This design was run with a modified .lib file in place of the original IHP SG13G2 PDK's. Gate delays, capacitances and power were changed (see the excerpt below), so these are not the results of the original IHP SG13G2. The PDK's .lef, .gds and wire RC files are unchanged.

File: src/rtl/rgb_fade_sequencer.sv
// Duty-value sequencer for the RGB mixer: forwards encoder values, or plays a stored palette as linear fades.
// Optional macro RGB_SEQ_LOOP_EN: loop the palette instead of stopping after the last entry.
module rgb_fade_sequencer #(
    parameter int DEPTH      = 4,
    parameter int HOLD_TICKS = 64,
    localparam int IW        = (DEPTH > 1) ? $clog2(DEPTH) : 1
) (
    input  logic          clk,
    input  logic          rst_n,
    input  logic          ena,
    input  logic [7:0]    enc0_val,
    input  logic [7:0]    enc1_val,
    input  logic [7:0]    enc2_val,
    input  logic          store,
    input  logic          play,
    input  logic          step_tick,
    output logic [7:0]    duty0,
    output logic [7:0]    duty1,
    output logic [7:0]    duty2,
    output logic [1:0]    state,
    output logic [IW-1:0] entry,
    output logic          update
);

    typedef enum logic [1:0] {
        IDLE = 2'b00,
        FADE = 2'b01,
        HOLD = 2'b10,
        STOP = 2'b11
    } state_t;

    state_t        state_reg;
    logic [IW-1:0] entry_reg;
    logic [IW-1:0] wr_idx_reg;
    logic [7:0]    hold_cnt_reg;
    logic          update_reg;
    logic [7:0]    duty_reg [3];
    logic [23:0]   palette_reg [DEPTH];

    logic [7:0]    enc_val   [3];
    logic [7:0]    target    [3];
    logic [7:0]    step_val  [3];
    logic [7:0]    duty_next [3];
    logic [2:0]    at_target;
    logic [2:0]    changed;
    logic [23:0]   cur_target;
    logic          fade_step;

    assign enc_val[0] = enc0_val;
    assign enc_val[1] = enc1_val;
    assign enc_val[2] = enc2_val;

    assign cur_target = palette_reg[entry_reg];
    assign fade_step  = play && (state_reg == FADE) && step_tick;

    // Channel 0 (R) lives in the top byte of each palette word.
    generate
        for (genvar gi = 0; gi < 3; gi++) begin : g_chan
            assign target[gi]   = cur_target[23-8*gi -: 8];
            assign step_val[gi] = (duty_reg[gi] < target[gi]) ? duty_reg[gi] + 8'd1 :
                                  (duty_reg[gi] > target[gi]) ? duty_reg[gi] - 8'd1 :
                                                                duty_reg[gi];
            assign at_target[gi] = (step_val[gi] == target[gi]);
            // Play low always tracks the encoders, including the cycle that leaves a play state.
            assign duty_next[gi] = !play     ? enc_val[gi] :
                                   fade_step ? step_val[gi] :
                                               duty_reg[gi];
            assign changed[gi]   = (duty_next[gi] != duty_reg[gi]);
        end
    endgenerate

    always_ff @(posedge clk or negedge rst_n) begin
        if (!rst_n) begin
            for (int i = 0; i < 3; i++) begin
                duty_reg[i] <= 8'd0;
            end
            update_reg <= 1'b0;
        end else if (ena) begin
            for (int i = 0; i < 3; i++) begin
                duty_reg[i] <= duty_next[i];
            end
            update_reg <= |changed;
        end else begin
            update_reg <= 1'b0;
        end
    end

    always_ff @(posedge clk or negedge rst_n) begin
        if (!rst_n) begin
            state_reg    <= IDLE;
            entry_reg    <= '0;
            hold_cnt_reg <= 8'd0;
        end else if (ena) begin
            if (!play) begin
                state_reg    <= IDLE;
                entry_reg    <= '0;
                hold_cnt_reg <= 8'd0;
            end else begin
                case (state_reg)
                    IDLE: begin
                        state_reg <= FADE;
                        entry_reg <= '0;
                    end
                    FADE: begin
                        if (step_tick && (&at_target)) begin
                            state_reg    <= HOLD;
                            hold_cnt_reg <= 8'd0;
                        end
                    end
                    HOLD: begin
                        if (step_tick) begin
                            if (hold_cnt_reg == 8'(HOLD_TICKS - 1)) begin
                                hold_cnt_reg <= 8'd0;
                                if (entry_reg == IW'(DEPTH - 1)) begin
`ifdef RGB_SEQ_LOOP_EN
                                    entry_reg <= '0;
                                    state_reg <= FADE;
`else
                                    state_reg <= STOP;
`endif
                                end else begin
                                    entry_reg <= entry_reg + IW'(1);
                                    state_reg <= FADE;
                                end
                            end else begin
                                hold_cnt_reg <= hold_cnt_reg + 8'd1;
                            end
                        end
                    end
                    default: begin
                        state_reg <= STOP;
                    end
                endcase
            end
        end
    end

    // Palette write port; the fade reads the pre-write value in the same cycle.
    always_ff @(posedge clk or negedge rst_n) begin
        if (!rst_n) begin
            for (int i = 0; i < DEPTH; i++) begin
                palette_reg[i] <= 24'd0;
            end
            wr_idx_reg <= '0;
        end else if (ena && store) begin
            palette_reg[wr_idx_reg] <= {enc0_val, enc1_val, enc2_val};
            wr_idx_reg              <= wr_idx_reg + IW'(1);
        end
    end

    assign duty0  = duty_reg[0];
    assign duty1  = duty_reg[1];
    assign duty2  = duty_reg[2];
    assign state  = state_reg;
    assign entry  = entry_reg;
    assign update = update_reg;

endmodule

File: config.mk
export PLATFORM = ihp-sg13g2
export DESIGN_NAME = rgb_fade_sequencer
export DESIGN_NICKNAME = d
export VERILOG_FILES = /design/src/rtl/rgb_fade_sequencer.sv
export SDC_FILE = /design/constraint.sdc
export NUM_CORES = 1
export LEC_CHECK = 0
export ABC_AREA = 0
export BUFFER_PORTS_ARGS = -buffer_cell sg13g2_buf_1
export CORE_ASPECT_RATIO = 0.9
export CORE_UTILIZATION = 34
export DETAILED_ROUTE_END_ITERATION = 8
export GPL_ROUTABILITY_DRIVEN = 0
export GPL_TIMING_DRIVEN = 0
export LIB_FILES = /design/modified/sg13g2_stdcell_typ_1p20V_25C.lib
export SLEW_MARGIN = 20
export SYNTH_ARGS = -nofsm -noshare
export SYNTH_HDL_FRONTEND = slang
export SYNTH_SLANG_ARGS = --single-unit
File: constraint.sdc
create_clock -name clk -period 3.2 [get_ports clk]
set_input_delay 0.48 -clock clk [delete_from_list [all_inputs] [get_ports clk]]
set_output_delay 0.48 -clock clk [all_outputs]
set_load 0.03 [all_outputs]
File: ihp-sg13g2_excerpts/config.mk
# Some lines of ihp-sg13g2/config.mk
# A value set with ?= is a default, which the design's own settings replace.
export DONT_USE_CELLS += \
sg13g2_lgcp_1 \
sg13g2_sighold \
sg13g2_slgcp_1 \
sg13g2_dfrbp_2
export MIN_ROUTING_LAYER    ?= Metal2
export MAX_ROUTING_LAYER    ?= Metal5
File: ihp-sg13g2_excerpts/tech.lef
# Some lines of ihp-sg13g2/lef/sg13g2_tech.lef
LAYER Metal1
  TYPE ROUTING ;
  DIRECTION HORIZONTAL ;
  PITCH 0.42 ;
  WIDTH 0.16 ;
END Metal1
LAYER Metal2
  TYPE ROUTING ;
  DIRECTION VERTICAL ;
  PITCH 0.48 ;
  WIDTH 0.20 ;
END Metal2
LAYER Metal3
  TYPE ROUTING ;
  DIRECTION HORIZONTAL ;
  PITCH 0.42 ;
  WIDTH 0.20 ;
END Metal3
LAYER Metal4
  TYPE ROUTING ;
  DIRECTION VERTICAL ;
  PITCH 0.48 ;
  WIDTH 0.20 ;
END Metal4
LAYER Metal5
  TYPE ROUTING ;
  DIRECTION HORIZONTAL ;
  PITCH 0.42 ;
  WIDTH 0.20 ;
END Metal5
# Some lines of ihp-sg13g2/lef/sg13g2_stdcell.lef
SITE CoreSite
  CLASS CORE ;
  SIZE 0.48 BY 3.78 ;
END CoreSite
File: ihp-sg13g2_excerpts/setRC.tcl
# Some lines of ihp-sg13g2/setRC.tcl
# Resistance in kohm and capacitance in pF, per um of wire. Final timing uses extracted values instead.
set_layer_rc -layer Metal2 -resistance 2.53519E-03 -capacitance 1.69121E-04
set_layer_rc -layer Metal3 -resistance 1.54329E-03 -capacitance 1.82832E-04
set_layer_rc -layer Metal4 -resistance 6.31424E-04 -capacitance 1.66454E-04
set_layer_rc -layer Metal5 -resistance 6.84051E-04 -capacitance 8.57431E-05
set_wire_rc -signal -resistance 2.07259E-03 -capacitance 1.73072E-04
set_wire_rc -clock -resistance 2.48603E-03 -capacitance 1.44812E-04
File: ihp-sg13g2_excerpts/modified/cells.lib
/* modified .lib (not the original values) */
/* An excerpt, not the whole library; the values are the modified ones that the flow read. Cells:
   for some kinds of gate, the type with the most total area after synthesis (run 1). Some cells of
   the worst setup path after synthesis (run 1) are included. Some of that path's arcs have their
   delay table, with only the index points near the path's slews and loads. Where several tables fit
   an arc's edges, the slowest sets its delay; tables that set no delay on this path are left out.
   The other tables are samples, cut to their first index points. Other cells, attributes and tables
   are omitted. */
/* /design/modified/sg13g2_stdcell_typ_1p20V_25C.lib (modified) */
library (sg13g2_stdcell_typ_1p20V_25C) {
  delay_model : table_lookup;
  capacitive_load_unit (1,pf);
  leakage_power_unit : "1pW";
  time_unit : "1ns";
  voltage_unit : "1V";
  nom_voltage : 1.2;
  power_lut_template (POWER_7x7ds1) {
    variable_1 : input_transition_time;
    variable_2 : total_output_net_capacitance;
  }
  lu_table_template (TIMING_DELAY_7x7ds1) {
    variable_1 : input_net_transition;
    variable_2 : total_output_net_capacitance;
  }
  power_lut_template (passive_POWER_7x1ds1) {
    variable_1 : input_transition_time;
  }
  cell (sg13g2_a221oi_1) {
    area : 14.5152;
    cell_leakage_power : 112.078;
    pin (Y) {
      direction : "output";
      function : "!((A1*A2)+(B1*B2)+C1)";
      max_capacitance : 0.3;
    }
    pin (A1) {
      direction : "input";
      capacitance : 0.00338187;
    }
    pin (A2) {
      direction : "input";
      capacitance : 0.00342282;
    }
    pin (B1) {
      direction : "input";
      capacitance : 0.00333396;
    }
    pin (B2) {
      direction : "input";
      capacitance : 0.00344347;
    }
    pin (C1) {
      direction : "input";
      capacitance : 0.00325573;
    }
  }
  cell (sg13g2_a22oi_1) {
    area : 10.8486;
    pin (Y) {
      direction : "output";
      function : "!((A1*A2)+(B1*B2))";
      max_capacitance : 0.3;
      timing () {
        related_pin : "B1";
        timing_sense : negative_unate;
        timing_type : combinational;
        when : "(A1 * !A2)";
        cell_rise (TIMING_DELAY_7x7ds1) {
          index_1 ("0.0186, 0.0966, 0.174");
          index_2 ("0.001, 0.0234");
          values ( \
            "0.0530213, 0.176035", \
            "0.081462, 0.209461", \
            "0.100861, 0.24146" \
          );
        }
      }
    }
    pin (A1) {
      direction : "input";
      capacitance : 0.00353812;
    }
    pin (A2) {
      direction : "input";
      capacitance : 0.00352909;
    }
    pin (B1) {
      direction : "input";
      capacitance : 0.00346317;
    }
    pin (B2) {
      direction : "input";
      capacitance : 0.00343754;
    }
  }
  cell (sg13g2_and2_1) {
    area : 9.072;
    cell_leakage_power : 130.73;
    pin (X) {
      direction : "output";
      function : "(A*B)";
      max_capacitance : 0.3;
    }
    pin (A) {
      direction : "input";
      capacitance : 0.00205947;
    }
    pin (B) {
      direction : "input";
      capacitance : 0.00205426;
    }
  }
  cell (sg13g2_and4_1) {
    area : 14.5152;
    pin (X) {
      direction : "output";
      function : "(A*B*C*D)";
      max_capacitance : 0.3;
      timing () {
        related_pin : "C";
        timing_sense : positive_unate;
        timing_type : combinational;
        cell_rise (TIMING_DELAY_7x7ds1) {
          index_1 ("0.0186, 0.0966");
          index_2 ("0.001, 0.0234");
          values ( \
            "0.142461, 0.229837", \
            "0.172184, 0.259863" \
          );
        }
      }
    }
    pin (A) {
      direction : "input";
      capacitance : 0.00191951;
    }
    pin (B) {
      direction : "input";
      capacitance : 0.00202159;
    }
    pin (C) {
      direction : "input";
      capacitance : 0.00201786;
    }
    pin (D) {
      direction : "input";
      capacitance : 0.00202431;
    }
  }
  cell (sg13g2_buf_1) {
    area : 7.2576;
    cell_leakage_power : 100.388;
    pin (X) {
      direction : "output";
      function : "A";
      max_capacitance : 0.3;
      internal_power () {
        related_pin : "A";
        rise_power (POWER_7x7ds1) {
          index_1 ("0.0186, 0.0966");
          index_2 ("0.001, 0.0234");
          values ( \
            "0.00622872, 0.00667562", \
            "0.00593292, 0.00629923" \
          );
        }
      }
    }
    pin (A) {
      direction : "input";
      capacitance : 0.00196915;
    }
  }
  cell (sg13g2_buf_16) {
    area : 45.36;
    pin (X) {
      direction : "output";
      function : "A";
      max_capacitance : 4.8;
      timing () {
        related_pin : "A";
        timing_sense : positive_unate;
        timing_type : combinational;
        cell_rise (TIMING_DELAY_7x7ds1) {
          index_1 ("0.0966, 0.174");
          index_2 ("0.001, 0.3744");
          values ( \
            "0.102035, 0.183966", \
            "0.128648, 0.212777" \
          );
        }
      }
    }
    pin (A) {
      direction : "input";
      capacitance : 0.0148334;
    }
  }
  cell (sg13g2_dfrbpq_1) {
    area : 48.9888;
    cell_leakage_power : 627.935;
    pin (Q) {
      direction : "output";
      function : "IQ";
      max_capacitance : 0.3;
      timing () {
        related_pin : "CLK";
        timing_sense : non_unate;
        timing_type : rising_edge;
        cell_rise (TIMING_DELAY_7x7ds1) {
          index_1 ("0.0186, 0.0966, 0.174");
          index_2 ("0.039, 0.0648, 0.108");
          values ( \
            "0.235736, 0.2997, 0.406093", \
            "0.269789, 0.333435, 0.439898", \
            "0.292517, 0.356153, 0.462583" \
          );
        }
      }
    }
    pin (CLK) {
      direction : "input";
      capacitance : 0.00332362;
      internal_power () {
        rise_power (passive_POWER_7x1ds1) {
          index_1 ("0.0186, 0.0966, 0.174");
          values ( \
            "0.0149132, 0.0143917, 0.0144273" \
          );
        }
      }
    }
    pin (D) {
      direction : "input";
      capacitance : 0.00170354;
    }
    pin (RESET_B) {
      direction : "input";
      capacitance : 0.00610399;
    }
    ff (IQ,IQN) {
      clear : "RESET_B'";
      clocked_on : "CLK";
      next_state : "D";
    }
  }
  cell (sg13g2_inv_1) {
    area : 5.4432;
    cell_leakage_power : 53.5527;
    pin (Y) {
      direction : "output";
      function : "!(A)";
      max_capacitance : 0.3;
      timing () {
        related_pin : "A";
        timing_sense : negative_unate;
        timing_type : combinational;
        cell_rise (TIMING_DELAY_7x7ds1) {
          index_1 ("0.0186, 0.0966");
          index_2 ("0.001, 0.0234");
          values ( \
            "0.0263228, 0.108668", \
            "0.0509868, 0.163045" \
          );
        }
      }
    }
    pin (A) {
      direction : "input";
      capacitance : 0.00352696;
    }
  }
  cell (sg13g2_mux2_1) {
    area : 18.144;
    cell_leakage_power : 219.242;
    pin (X) {
      direction : "output";
      function : "(!S*A0)+(S*A1)";
      max_capacitance : 0.3;
      internal_power () {
        related_pin : "S";
        rise_power (POWER_7x7ds1) {
          index_1 ("0.0186, 0.0966");
          index_2 ("0.001, 0.0234, 0.039");
          values ( \
            "0.0167013, 0.0174016, 0.0174522", \
            "0.0165332, 0.017198, 0.0173054" \
          );
        }
      }
    }
    pin (A0) {
      direction : "input";
      capacitance : 0.00255811;
    }
    pin (A1) {
      direction : "input";
      capacitance : 0.00265384;
    }
    pin (S) {
      direction : "input";
      capacitance : 0.00464629;
    }
  }
  cell (sg13g2_mux4_1) {
    area : 38.1024;
    pin (X) {
      direction : "output";
      function : "(A0*(!S0*!S1))+(A1*(S0*!S1))+(A2*(!S0*S1))+(A3*(S0*S1))";
      max_capacitance : 0.3;
      timing () {
        related_pin : "S0";
        timing_sense : negative_unate;
        timing_type : combinational;
        when : "(A2 * !A3 * S1)";
        cell_fall (TIMING_DELAY_7x7ds1) {
          index_1 ("0.0966, 0.174");
          index_2 ("0.001, 0.0234");
          values ( \
            "0.271936, 0.365668", \
            "0.301235, 0.394864" \
          );
        }
      }
    }
    pin (A0) {
      direction : "input";
      capacitance : 0.00255981;
    }
    pin (A1) {
      direction : "input";
      capacitance : 0.00253896;
    }
    pin (A2) {
      direction : "input";
      capacitance : 0.00255857;
    }
    pin (A3) {
      direction : "input";
      capacitance : 0.00261539;
    }
    pin (S0) {
      direction : "input";
      capacitance : 0.00758888;
    }
    pin (S1) {
      direction : "input";
      capacitance : 0.00461661;
    }
  }
  cell (sg13g2_nand2_1) {
    area : 7.2576;
    cell_leakage_power : 111.306;
    pin (Y) {
      direction : "output";
      function : "!(A*B)";
      max_capacitance : 0.3;
    }
    pin (A) {
      direction : "input";
      capacitance : 0.00291479;
    }
    pin (B) {
      direction : "input";
      capacitance : 0.0030079;
    }
  }
  cell (sg13g2_nand4_1) {
    area : 10.8864;
    pin (Y) {
      direction : "output";
      function : "!(A*B*C*D)";
      max_capacitance : 0.3;
      timing () {
        related_pin : "C";
        timing_sense : negative_unate;
        timing_type : combinational;
        cell_fall (TIMING_DELAY_7x7ds1) {
          index_1 ("0.0186, 0.0966, 0.174");
          index_2 ("0.001, 0.0234, 0.039");
          values ( \
            "0.0966114, 0.313679, 0.463138", \
            "0.127905, 0.350264, 0.500232", \
            "0.149771, 0.382067, 0.532881" \
          );
        }
      }
    }
    pin (A) {
      direction : "input";
      capacitance : 0.00289974;
    }
    pin (B) {
      direction : "input";
      capacitance : 0.00304044;
    }
    pin (C) {
      direction : "input";
      capacitance : 0.00305936;
    }
    pin (D) {
      direction : "input";
      capacitance : 0.00302933;
    }
  }
  cell (sg13g2_nor2_1) {
    area : 7.2576;
    cell_leakage_power : 87.8989;
    pin (Y) {
      direction : "output";
      function : "!(A+B)";
      max_capacitance : 0.3;
    }
    pin (A) {
      direction : "input";
      capacitance : 0.00307109;
    }
    pin (B) {
      direction : "input";
      capacitance : 0.00294825;
    }
  }
  cell (sg13g2_nor3_1) {
    area : 9.072;
    pin (Y) {
      direction : "output";
      function : "!(A+B+C)";
      max_capacitance : 0.3;
      timing () {
        related_pin : "B";
        timing_sense : negative_unate;
        timing_type : combinational;
        cell_fall (TIMING_DELAY_7x7ds1) {
          index_1 ("0.0186, 0.0966");
          index_2 ("0.001, 0.0234, 0.039");
          values ( \
            "0.0273602, 0.0768107, 0.110157", \
            "0.0555303, 0.123415, 0.159222" \
          );
        }
      }
    }
    pin (A) {
      direction : "input";
      capacitance : 0.00304109;
    }
    pin (B) {
      direction : "input";
      capacitance : 0.00305248;
    }
    pin (C) {
      direction : "input";
      capacitance : 0.00292775;
    }
  }
  cell (sg13g2_o21ai_1) {
    area : 9.072;
    cell_leakage_power : 94.98;
    pin (Y) {
      direction : "output";
      function : "!((A1+A2)*B1)";
      max_capacitance : 0.3;
      timing () {
        related_pin : "A2";
        timing_sense : negative_unate;
        timing_type : combinational;
        cell_fall (TIMING_DELAY_7x7ds1) {
          index_1 ("0.0966, 0.174, 0.3294");
          index_2 ("0.001, 0.0234");
          values ( \
            "0.056309, 0.151867", \
            "0.0677442, 0.177887", \
            "0.0812716, 0.219788" \
          );
        }
      }
    }
    pin (A1) {
      direction : "input";
      capacitance : 0.00316926;
    }
    pin (A2) {
      direction : "input";
      capacitance : 0.00314016;
    }
    pin (B1) {
      direction : "input";
      capacitance : 0.00301705;
    }
  }
  cell (sg13g2_or2_1) {
    area : 9.072;
    cell_leakage_power : 99.9586;
    pin (X) {
      direction : "output";
      function : "(A+B)";
      max_capacitance : 0.3;
      timing () {
        related_pin : "A";
        timing_sense : positive_unate;
        timing_type : combinational;
        cell_rise (TIMING_DELAY_7x7ds1) {
          index_1 ("0.0186, 0.0966, 0.174");
          index_2 ("0.001, 0.0234");
          values ( \
            "0.045657, 0.0990962", \
            "0.0757596, 0.129623", \
            "0.0951726, 0.14974" \
          );
        }
      }
    }
    pin (A) {
      direction : "input";
      capacitance : 0.00224656;
    }
    pin (B) {
      direction : "input";
      capacitance : 0.00209038;
    }
  }
  cell (sg13g2_xnor2_1) {
    area : 14.5152;
    cell_leakage_power : 235.668;
    pin (Y) {
      direction : "output";
      function : "!(A^B)";
      max_capacitance : 0.3;
      timing () {
        related_pin : "B";
        timing_sense : positive_unate;
        timing_type : combinational;
        when : "A";
        cell_rise (TIMING_DELAY_7x7ds1) {
          index_1 ("0.0966, 0.174");
          index_2 ("0.001, 0.0234");
          values ( \
            "0.105348, 0.177095", \
            "0.127763, 0.200449" \
          );
        }
      }
    }
    pin (A) {
      direction : "input";
      capacitance : 0.00640884;
    }
    pin (B) {
      direction : "input";
      capacitance : 0.00580067;
    }
  }
}
# results with the modified .lib
The excerpt's cells in the synthesized netlist (run 1).
Cells by type: dfrbpq_1 (count 135, total area 6613.5 um2); mux2_1 (count 111, total area 2014.0 um2); mux4_1 (count 23, total area 876.4 um2); buf_1 (count 98, total area 711.2 um2); xnor2_1 (count 49, total area 711.2 um2); o21ai_1 (count 60, total area 544.3 um2); a221oi_1 (count 32, total area 464.5 um2); nor2_1 (count 60, total area 435.5 um2); nand2_1 (count 59, total area 428.2 um2); a22oi_1 (count 27, total area 292.9 um2); and2_1 (count 29, total area 263.1 um2); inv_1 (count 48, total area 261.3 um2); nor3_1 (count 22, total area 199.6 um2); nand4_1 (count 18, total area 196.0 um2); or2_1 (count 17, total area 154.2 um2); buf_16 (count 2, total area 90.7 um2); and4_1 (count 4, total area 58.1 um2); other types (16) (count 174, total area 1834.4 um2); all cells (count 968, total area 16149.0 um2).

Cell delays on the worst setup path before layout (run 1). No wires, ideal clock.

Path kind: register to register. Clock arrival at the launching flip-flop: 0.0000 ns.

Arc by arc: dfrbpq_1 (timing arc CLK->Q, edges rise->rise, slew at the input 0.0000 ns, load capacitance 0.0451 pF, cell delay 0.2427 ns, arrival at the output 0.2427 ns); buf_16 (timing arc A->X, edges rise->rise, slew at the input 0.1691 ns, load capacitance 0.0807 pF, cell delay 0.1449 ns, arrival at the output 0.3876 ns); buf_2 (timing arc A->X, edges rise->rise, slew at the input 0.0439 ns, load capacitance 0.0582 pF, cell delay 0.1686 ns, arrival at the output 0.5562 ns); mux4_1 (timing arc S0->X, edges rise->fall, slew at the input 0.1387 ns, load capacitance 0.0138 pF, cell delay 0.3414 ns, arrival at the output 0.8976 ns); xnor2_1 (timing arc B->Y, edges fall->fall, slew at the input 0.0837 ns, load capacitance 0.0094 pF, cell delay 0.1405 ns, arrival at the output 1.0380 ns); nor3_1 (timing arc B->Y, edges fall->rise, slew at the input 0.0836 ns, load capacitance 0.0096 pF, cell delay 0.1698 ns, arrival at the output 1.2079 ns); a221oi_1 (timing arc B1->Y, edges rise->fall, slew at the input 0.1610 ns, load capacitance 0.0065 pF, cell delay 0.1147 ns, arrival at the output 1.3226 ns); a221oi_1 (timing arc A1->Y, edges fall->rise, slew at the input 0.0925 ns, load capacitance 0.0020 pF, cell delay 0.1326 ns, arrival at the output 1.4553 ns); buf_1 (timing arc A->X, edges rise->rise, slew at the input 0.0904 ns, load capacitance 0.0176 pF, cell delay 0.1410 ns, arrival at the output 1.5963 ns); nor3_1 (timing arc B->Y, edges rise->fall, slew at the input 0.0891 ns, load capacitance 0.0130 pF, cell delay 0.0882 ns, arrival at the output 1.6845 ns); a22oi_1 (timing arc B1->Y, edges fall->rise, slew at the input 0.0721 ns, load capacitance 0.0119 pF, cell delay 0.1338 ns, arrival at the output 1.8184 ns); xnor2_1 (timing arc B->Y, edges rise->rise, slew at the input 0.1321 ns, load capacitance 0.0020 pF, cell delay 0.1190 ns, arrival at the output 1.9374 ns); and4_1 (timing arc C->X, edges rise->rise, slew at the input 0.0702 ns, load capacitance 0.0063 pF, cell delay 0.1830 ns, arrival at the output 2.1204 ns); nand4_1 (timing arc C->Y, edges rise->fall, slew at the input 0.0544 ns, load capacitance 0.0031 pF, cell delay 0.1314 ns, arrival at the output 2.2518 ns); buf_4 (timing arc A->X, edges fall->fall, slew at the input 0.1059 ns, load capacitance 0.0159 pF, cell delay 0.1235 ns, arrival at the output 2.3753 ns); a21oi_2 (timing arc A1->Y, edges fall->rise, slew at the input 0.0329 ns, load capacitance 0.0232 pF, cell delay 0.1058 ns, arrival at the output 2.4811 ns); o21ai_1 (timing arc A2->Y, edges rise->fall, slew at the input 0.1175 ns, load capacitance 0.0017 pF, cell delay 0.0626 ns, arrival at the output 2.5437 ns).

Arrival time: 2.5437 ns. Required time: 3.0914 ns. Path slack: 0.5477 ns.

# results with the modified .lib
==> flow_summary.toml, run 1 <==
[critical_path]
worstPathRequired_ns = 3.49
crit_type = "reg -> reg"
cpMostUsedCell = "buf_1"
crit_path_start_kind = "flip-flop"
critPathMaxStageDelay_ns = 0.28
end_kind = "flip-flop"
worstPathCellList = "buf_16 -> buf_16 -> buf_1 -> mux4_1 -> buf_1 -> xnor2_1 -> nand3_1 -> buf_1 -> a21oi_1 -> nor2b_1 -> and2_1 -> buf_2 -> mux2_1 -> xnor2_1 -> and4_1 -> nand4_1 -> buf_4 -> a21oi_2 -> o21ai_1"
crit_fanout = 8
worstPathArrival_ns = 3.37
crit_slowest_cell = "mux4_1"

[grt]
grt_max_degree = 17
antenna_found_initial = 0
first_global_vias = 8082
track_usage = 0.0835
grt_pass1_wl_um = 60300
grt-ovfl-total = 0

[detailed_routing]
drt-total-wl_um = 41200
dr.pass1.iters = 5
via_per_inst = 7.02
vias = 8146
dr.max_layer_used = "Metal5"
ant_nets = 0
dr_wl_metal4_um = 2000
routedWlPerCell_um = 35.5
wirelength_metal2_um = 19200
drc = 0
drtIter0Drc = 556
wl_metal3_um = 19900

[logic_synthesis]
synthFlopType = "dfrbpq_1"
syn_nets = 998
synth_top_area_frac = 0.410
ys_types = 33
synth_warnings = 1
synthCells = 968
synth_area_um2 = 16100
avgSynthCellArea_um2 = 16.7
synth_area_leader_cell = "dfrbpq_1"
synth-seq-cells = 135
ys_seq_area_frac = 0.410
ys_top_cells_by_area = "dfrbpq_1 41%, mux2_1 12%, mux4_1 5.4%"

[cells_and_area]
multi_input_area_um2 = 8420
regArea_um2 = 6620
nNetsFinal = 1185
layout_common_cells = "218 x buf_1, 134 x dfrbpq_1, 109 x mux2_1"
fillers = 2850
syn2layout_area_growth_pct = 17.3
final_core_util = 0.405
drive_gt1_frac = 0.0819
final_common_cell = "buf_1"
largest_register_ffs = 96
final_area_um2 = 19000
antenna_cells = 0

[cts]
htree_levels = 5
clkTransAtPathRegs_ns = 0.03
cts.path.max_buffers = 3
numCtsBuffers = 49
clkSinkCount = 135
hold_buffers = 0
clk_latency_ns = 0.41
cts_tree = "built"
clockRootBuffer = "buf_8"

[timing]
fanout_violations = 1
finalCriticalPeriod_ns = 3.07
tightest_slew_ns = 0.381
fin_worst_skew_ns = 0.0268
timing.fmax_ghz = 0.325
relSlewSlack = 0.848
period_share = 0.961
finalWorstSetupSlack_ns = 0.126
hold_violations = 0
finalMaxSlewViolations = 0
finalSetupViolations = 0

[die]
tapCellCount = 0
start_util = 0.345
core_um2 = 46800
fp.dieH_um = 242
dieWidth_um = 265
num_io_pins = 59
num_rows = 54
die-area_um2 = 64000

[flow_run]
max_cap_violations = 0

[power]
p_leak_nw = 1980
vdd_drop_max_mv = 6.22
powerDensity_nw_per_um2 = 516

[place]
dp_worst_setup_slack_ns = -1.09
io_buffers = 32
placed_area_um2 = 16800
dp_hpwl_um = 31700

[run_status]
status = "complete, but fails checks"
violations = "max-fanout violations"

[hold_path]
min_path_type = "reg -> reg"
-- repair_timing --
item                       4_1_cts  5_1_grt
setup buffers                   20       26
setup endpoints to repair       33       11
cloned                           0        0
pin swaps                       15       22
gates resized for setup         29       21
-- synth_stat cells (9+ instances only) --
cell type    n
buf_1       98
nand4_1     18
o21ai_1     60
nand2b_1    18
inv_1       48
mux4_1      23
nor4_1       9
a221oi_1    32
xnor2_1     49
nand3_1     39
nor2b_1     10
nor2_1      60
a22oi_1     27
a21oi_1     44
nor3_1      22
mux2_1     111
nand2_1     59
or2_1       17
and3_1      11
a21o_1      10
and2_1      29
dfrbpq_1   135
-- worst max-delay path: cells and delay by family (launching register included) --
kind	cells	cell delay (ns)
mux	2	0.46
compound gates	3	0.32
xor+xnor	2	0.25
simple gates	5	0.88
buf+inv	7	0.88
flops	1	0.18
-- per-stage QoR --
stage          TNS, ns  power [mW]  hold WS, ns  instances
6_report             0        9.79        0.265       1160
5_1_grt         -0.191        10.1        0.288       1160
4_1_cts              0        9.65        0.264       1137
3_5_place_dp    -18.38        7.32        0.258       1063
3_3_place_gp   -193.80        7.28        0.255       1000
2_1_floorplan        0        6.72        0.244        968
-- area by class of cell --
cell class | instances | share of cell area
Buffer | 105 | 0.0484
Timing Repair Buffer | 140 | 0.0632
Clock inverter | 7 | 0.00201
Clock buffer | 49 | 0.0794
Inverter | 48 | 0.0138
Multi-Input combinational cell | 676 | 0.444
Sequential cell | 135 | 0.349
-- metal layers --
layer	global-route usage	vias to the layer above
Metal5	0	-
Metal4	0.00356	10
Metal3	0.148	274
Metal2	0.186	3935
Metal1	-	3927
-- cell families (layout without fill, tap and decap cells) --
logic type | count (synthesis) | count (layout) | synth area share
AND/OR/NAND/NOR | 313 | 313 | 0.175
AO/OA/AOI/OAI | 176 | 176 | 0.116
buffers and inverters | 157 | 349 | 0.0725
flip-flops | 135 | 135 | 0.410
multiplexers | 134 | 134 | 0.179
XOR/XNOR | 53 | 53 | 0.0476
-- power breakdown --
part	total (mW)	switching, mW	internal (mW)
registers	4.52	0.224	4.29
logic	2.99	1.30	1.69
clock network	2.28	0.658	1.62
total	9.79	2.18	7.60
-- path summary, 6_finish.rpt --
path	from	end	slack, ns	depth (start not counted)
worst max register to register	entry[0]	hold_cnt_reg[7]	0.13	19
worst min-delay path	palette_reg[11]	palette_reg[11]	0.26	2
worst max-delay path	entry[0]	hold_cnt_reg[7]	0.13	19
min in group asynchronous	rst_n	palette_reg[92]	0.48	2
worst min register to register	palette_reg[11]	palette_reg[11]	0.26	2
max in group asynchronous	rst_n	palette_reg[23]	1.79	5
(Power assumes the default switching activity.)
==> run 2: changes to the inputs <==
Settings changed: ABC_AREA 0 to 1.
# results with the modified .lib
==> flow_summary.toml, run 2 <==
[detailed_routing]
vias = 9909
drt-total-wl_um = 49600
ant_nets = 0
routedWlPerCell_um = 32.0
drtIter0Drc = 730
via_per_inst = 6.39
drc = 0
dr.pass1.iters = 5

[logic_synthesis]
ys_top_cells_by_area = "dfrbpq_1 39%, nor2_1 12%, o21ai_1 8.1%"
synthFlopType = "dfrbpq_1"
ys_types = 33
ys_seq_area_frac = 0.390
synthMuxAreaShare = 0
avgSynthCellArea_um2 = 12.9
synth_area_um2 = 17000
synth-seq-cells = 135
netlist_top_cells_count = "270 x nor2_1, 151 x o21ai_1, 136 x nand2_1"
synth_comb_area_leader = "simple AND/OR/NAND/NOR gates"
synth_area_leader_cell = "dfrbpq_1"
synth_top_area_frac = 0.390
synth_xor_area_frac = 0.0197
synth_warnings = 1
synthCells = 1320
syn_nets = 1350
synth_most_common_cell = "nor2_1"
synthSimpleGateAreaFrac = 0.329
synth_compound_area_frac = 0.165

[die]
tapCellCount = 0
num_io_pins = 59
dieWidth_um = 270
core_um2 = 48900
die-area_um2 = 66800
fp.dieH_um = 247
num_rows = 55
start_util = 0.347

[cells_and_area]
final_common_cell = "nor2_1"
antenna_cells = 0
nNetsFinal = 1576
drive_gt1_frac = 0.176
largest_register_ffs = 96
fillers = 3098
syn2layout_area_growth_pct = 19.2
layout_common_cells = "244 x nor2_1, 208 x buf_1, 151 x o21ai_1"
final_core_util = 0.414
final-instance-count-excl-fill = 1551

[critical_path]
end_kind = "flip-flop"
critPathMaxStageDelay_ns = 0.22
worstPathRequired_ns = 3.47
crit_type = "reg -> reg"
critical_path_buf_inv_count = 10
crit_slowest_cell = "dfrbpq_2"
crit_family = "simple AND/OR/NAND/NOR gates"
crit_path_start_kind = "flip-flop"
worstPathArrival_ns = 3.31
crit_fanout = 8

[power]
powerDensity_nw_per_um2 = 576
vdd_drop_max_mv = 18.9
p_leak_nw = 2030
totalPowerFinal_mw = 11.7

[run_status]
violations = "max-fanout violations"
status = "complete, but fails checks"

[hold_path]
min_path_type = "reg -> reg"

[cts]
cts_tree = "built"
cts.path.max_buffers = 3
clockRootBuffer = "buf_8"
clk_latency_ns = 0.39
clkSinkCount = 135
clkTransAtPathRegs_ns = 0.03
htree_levels = 5
hold_buffers = 0
numCtsBuffers = 49

[timing]
timing.fmax_ghz = 0.329
finalCriticalPeriod_ns = 3.04
final.setup.tns_ns = 0
fanout_violations = 1
hold_violations = 0
fin_worst_skew_ns = 0.0101
whs_ns = 0.271
relSlewSlack = 0.849
period_share = 0.951
finalMaxSlewViolations = 0
finalSetupViolations = 0
tightest_slew_ns = 0.378

[grt]
grt_pass1_wl_um = 71800
grt-ovfl-total = 0
grt_max_degree = 17
track_usage = 0.0961
first_global_vias = 9500
antenna_found_initial = 0

[place]
io_buffers = 56
dp_hpwl_um = 39200
dp.cells = 1451

[flow_run]
max_cap_violations = 0
==> run 2: cell count changes after synthesis, moves of 27 or more <==
cell      before  now
nor2_1        60  270
a221oi_1      32    5
inv_1         48  120
xnor2_1       49   22
a21oi_1       44  108
nand2_1       59  136
nor2_2         0   52
and2_1        29    1
nor3_1        22   79
mux2_1       111    0
buf_1         98   54
o21ai_1       60  151
==> run 2: metal layers <==
metal / wire length [um] / track usage / share of wire
Metal5: 131 / 0 / 0.0026
Metal4: 2490 / 0.00268 / 0.050
Metal3: 24500 / 0.173 / 0.49
Metal2: 22500 / 0.211 / 0.45
==> run 2: stage by stage <==
step,setup WS [ns],instance area [um^2]
after CTS,0.000330,19600
after global routing,-0.0318,20200
after global placement,-1.59,17400
final,0.157,20200
after floorplan,0.732,17000
after detailed placement,-0.865,17900
==> run 2: final cells by class <==
class	count	area (um^2)	share of cell area
clock buffers	49	1500	0.0743
flip-flops and latches	135	6620	0.327
inverters	133	782	0.0387
multi-input cells	976	8930	0.441
plain buffers	76	856	0.0423
clock inverters	7	38.1	0.00188
repair buffers	175	1510	0.0744
==> run 2: worst paths after layout <==
kind | from | end | slack, ns | cells after the start
worst max-delay path | entry[0] | hold_cnt_reg[4] | 0.16 | 31
worst min-delay path | hold_cnt_reg[3] | hold_cnt_reg[3] | 0.27 | 2
worst max register to register | entry[0] | hold_cnt_reg[4] | 0.16 | 31
worst min register to register | hold_cnt_reg[3] | hold_cnt_reg[3] | 0.27 | 2
max in group asynchronous | rst_n | palette_reg[17] | 1.65 | 5
min in group asynchronous | rst_n | palette_reg[86] | 0.52 | 2
==> run 2: cell families after synthesis <==
| group | after synthesis |
|---|---|
| simple gates | 659 |
| compound gates | 294 |
| flops | 135 |
| buf+inv | 209 |
| xor+xnor | 23 |
==> run 2: worst reg2reg max path, delay by kind of cell, from the launching register on <==
| family | cells | stage delay (ns) |
|---|---|---|
| AOI/OAI and AO/OA | 5 | 0.44 |
| buffers and inverters | 10 | 0.94 |
| DFF | 1 | 0.22 |
| and+or+nand+nor | 16 | 1.33 |
==> run 2: repair_timing <==
item | in CTS | in global routing
endpoints found under the setup margin | 22 | 12
gates resized for setup | 27 | 71
pin swaps | 4 | 56
setup buffers | 4 | 40
cloned | 0 | 0
==> run 2: power breakdown <==
group | internal (mW) | switching, mW
Clock | 1.62 | 0.665
Combinational | 2.07 | 2.65
Sequential | 4.39 | 0.263
Total | 8.08 | 3.58
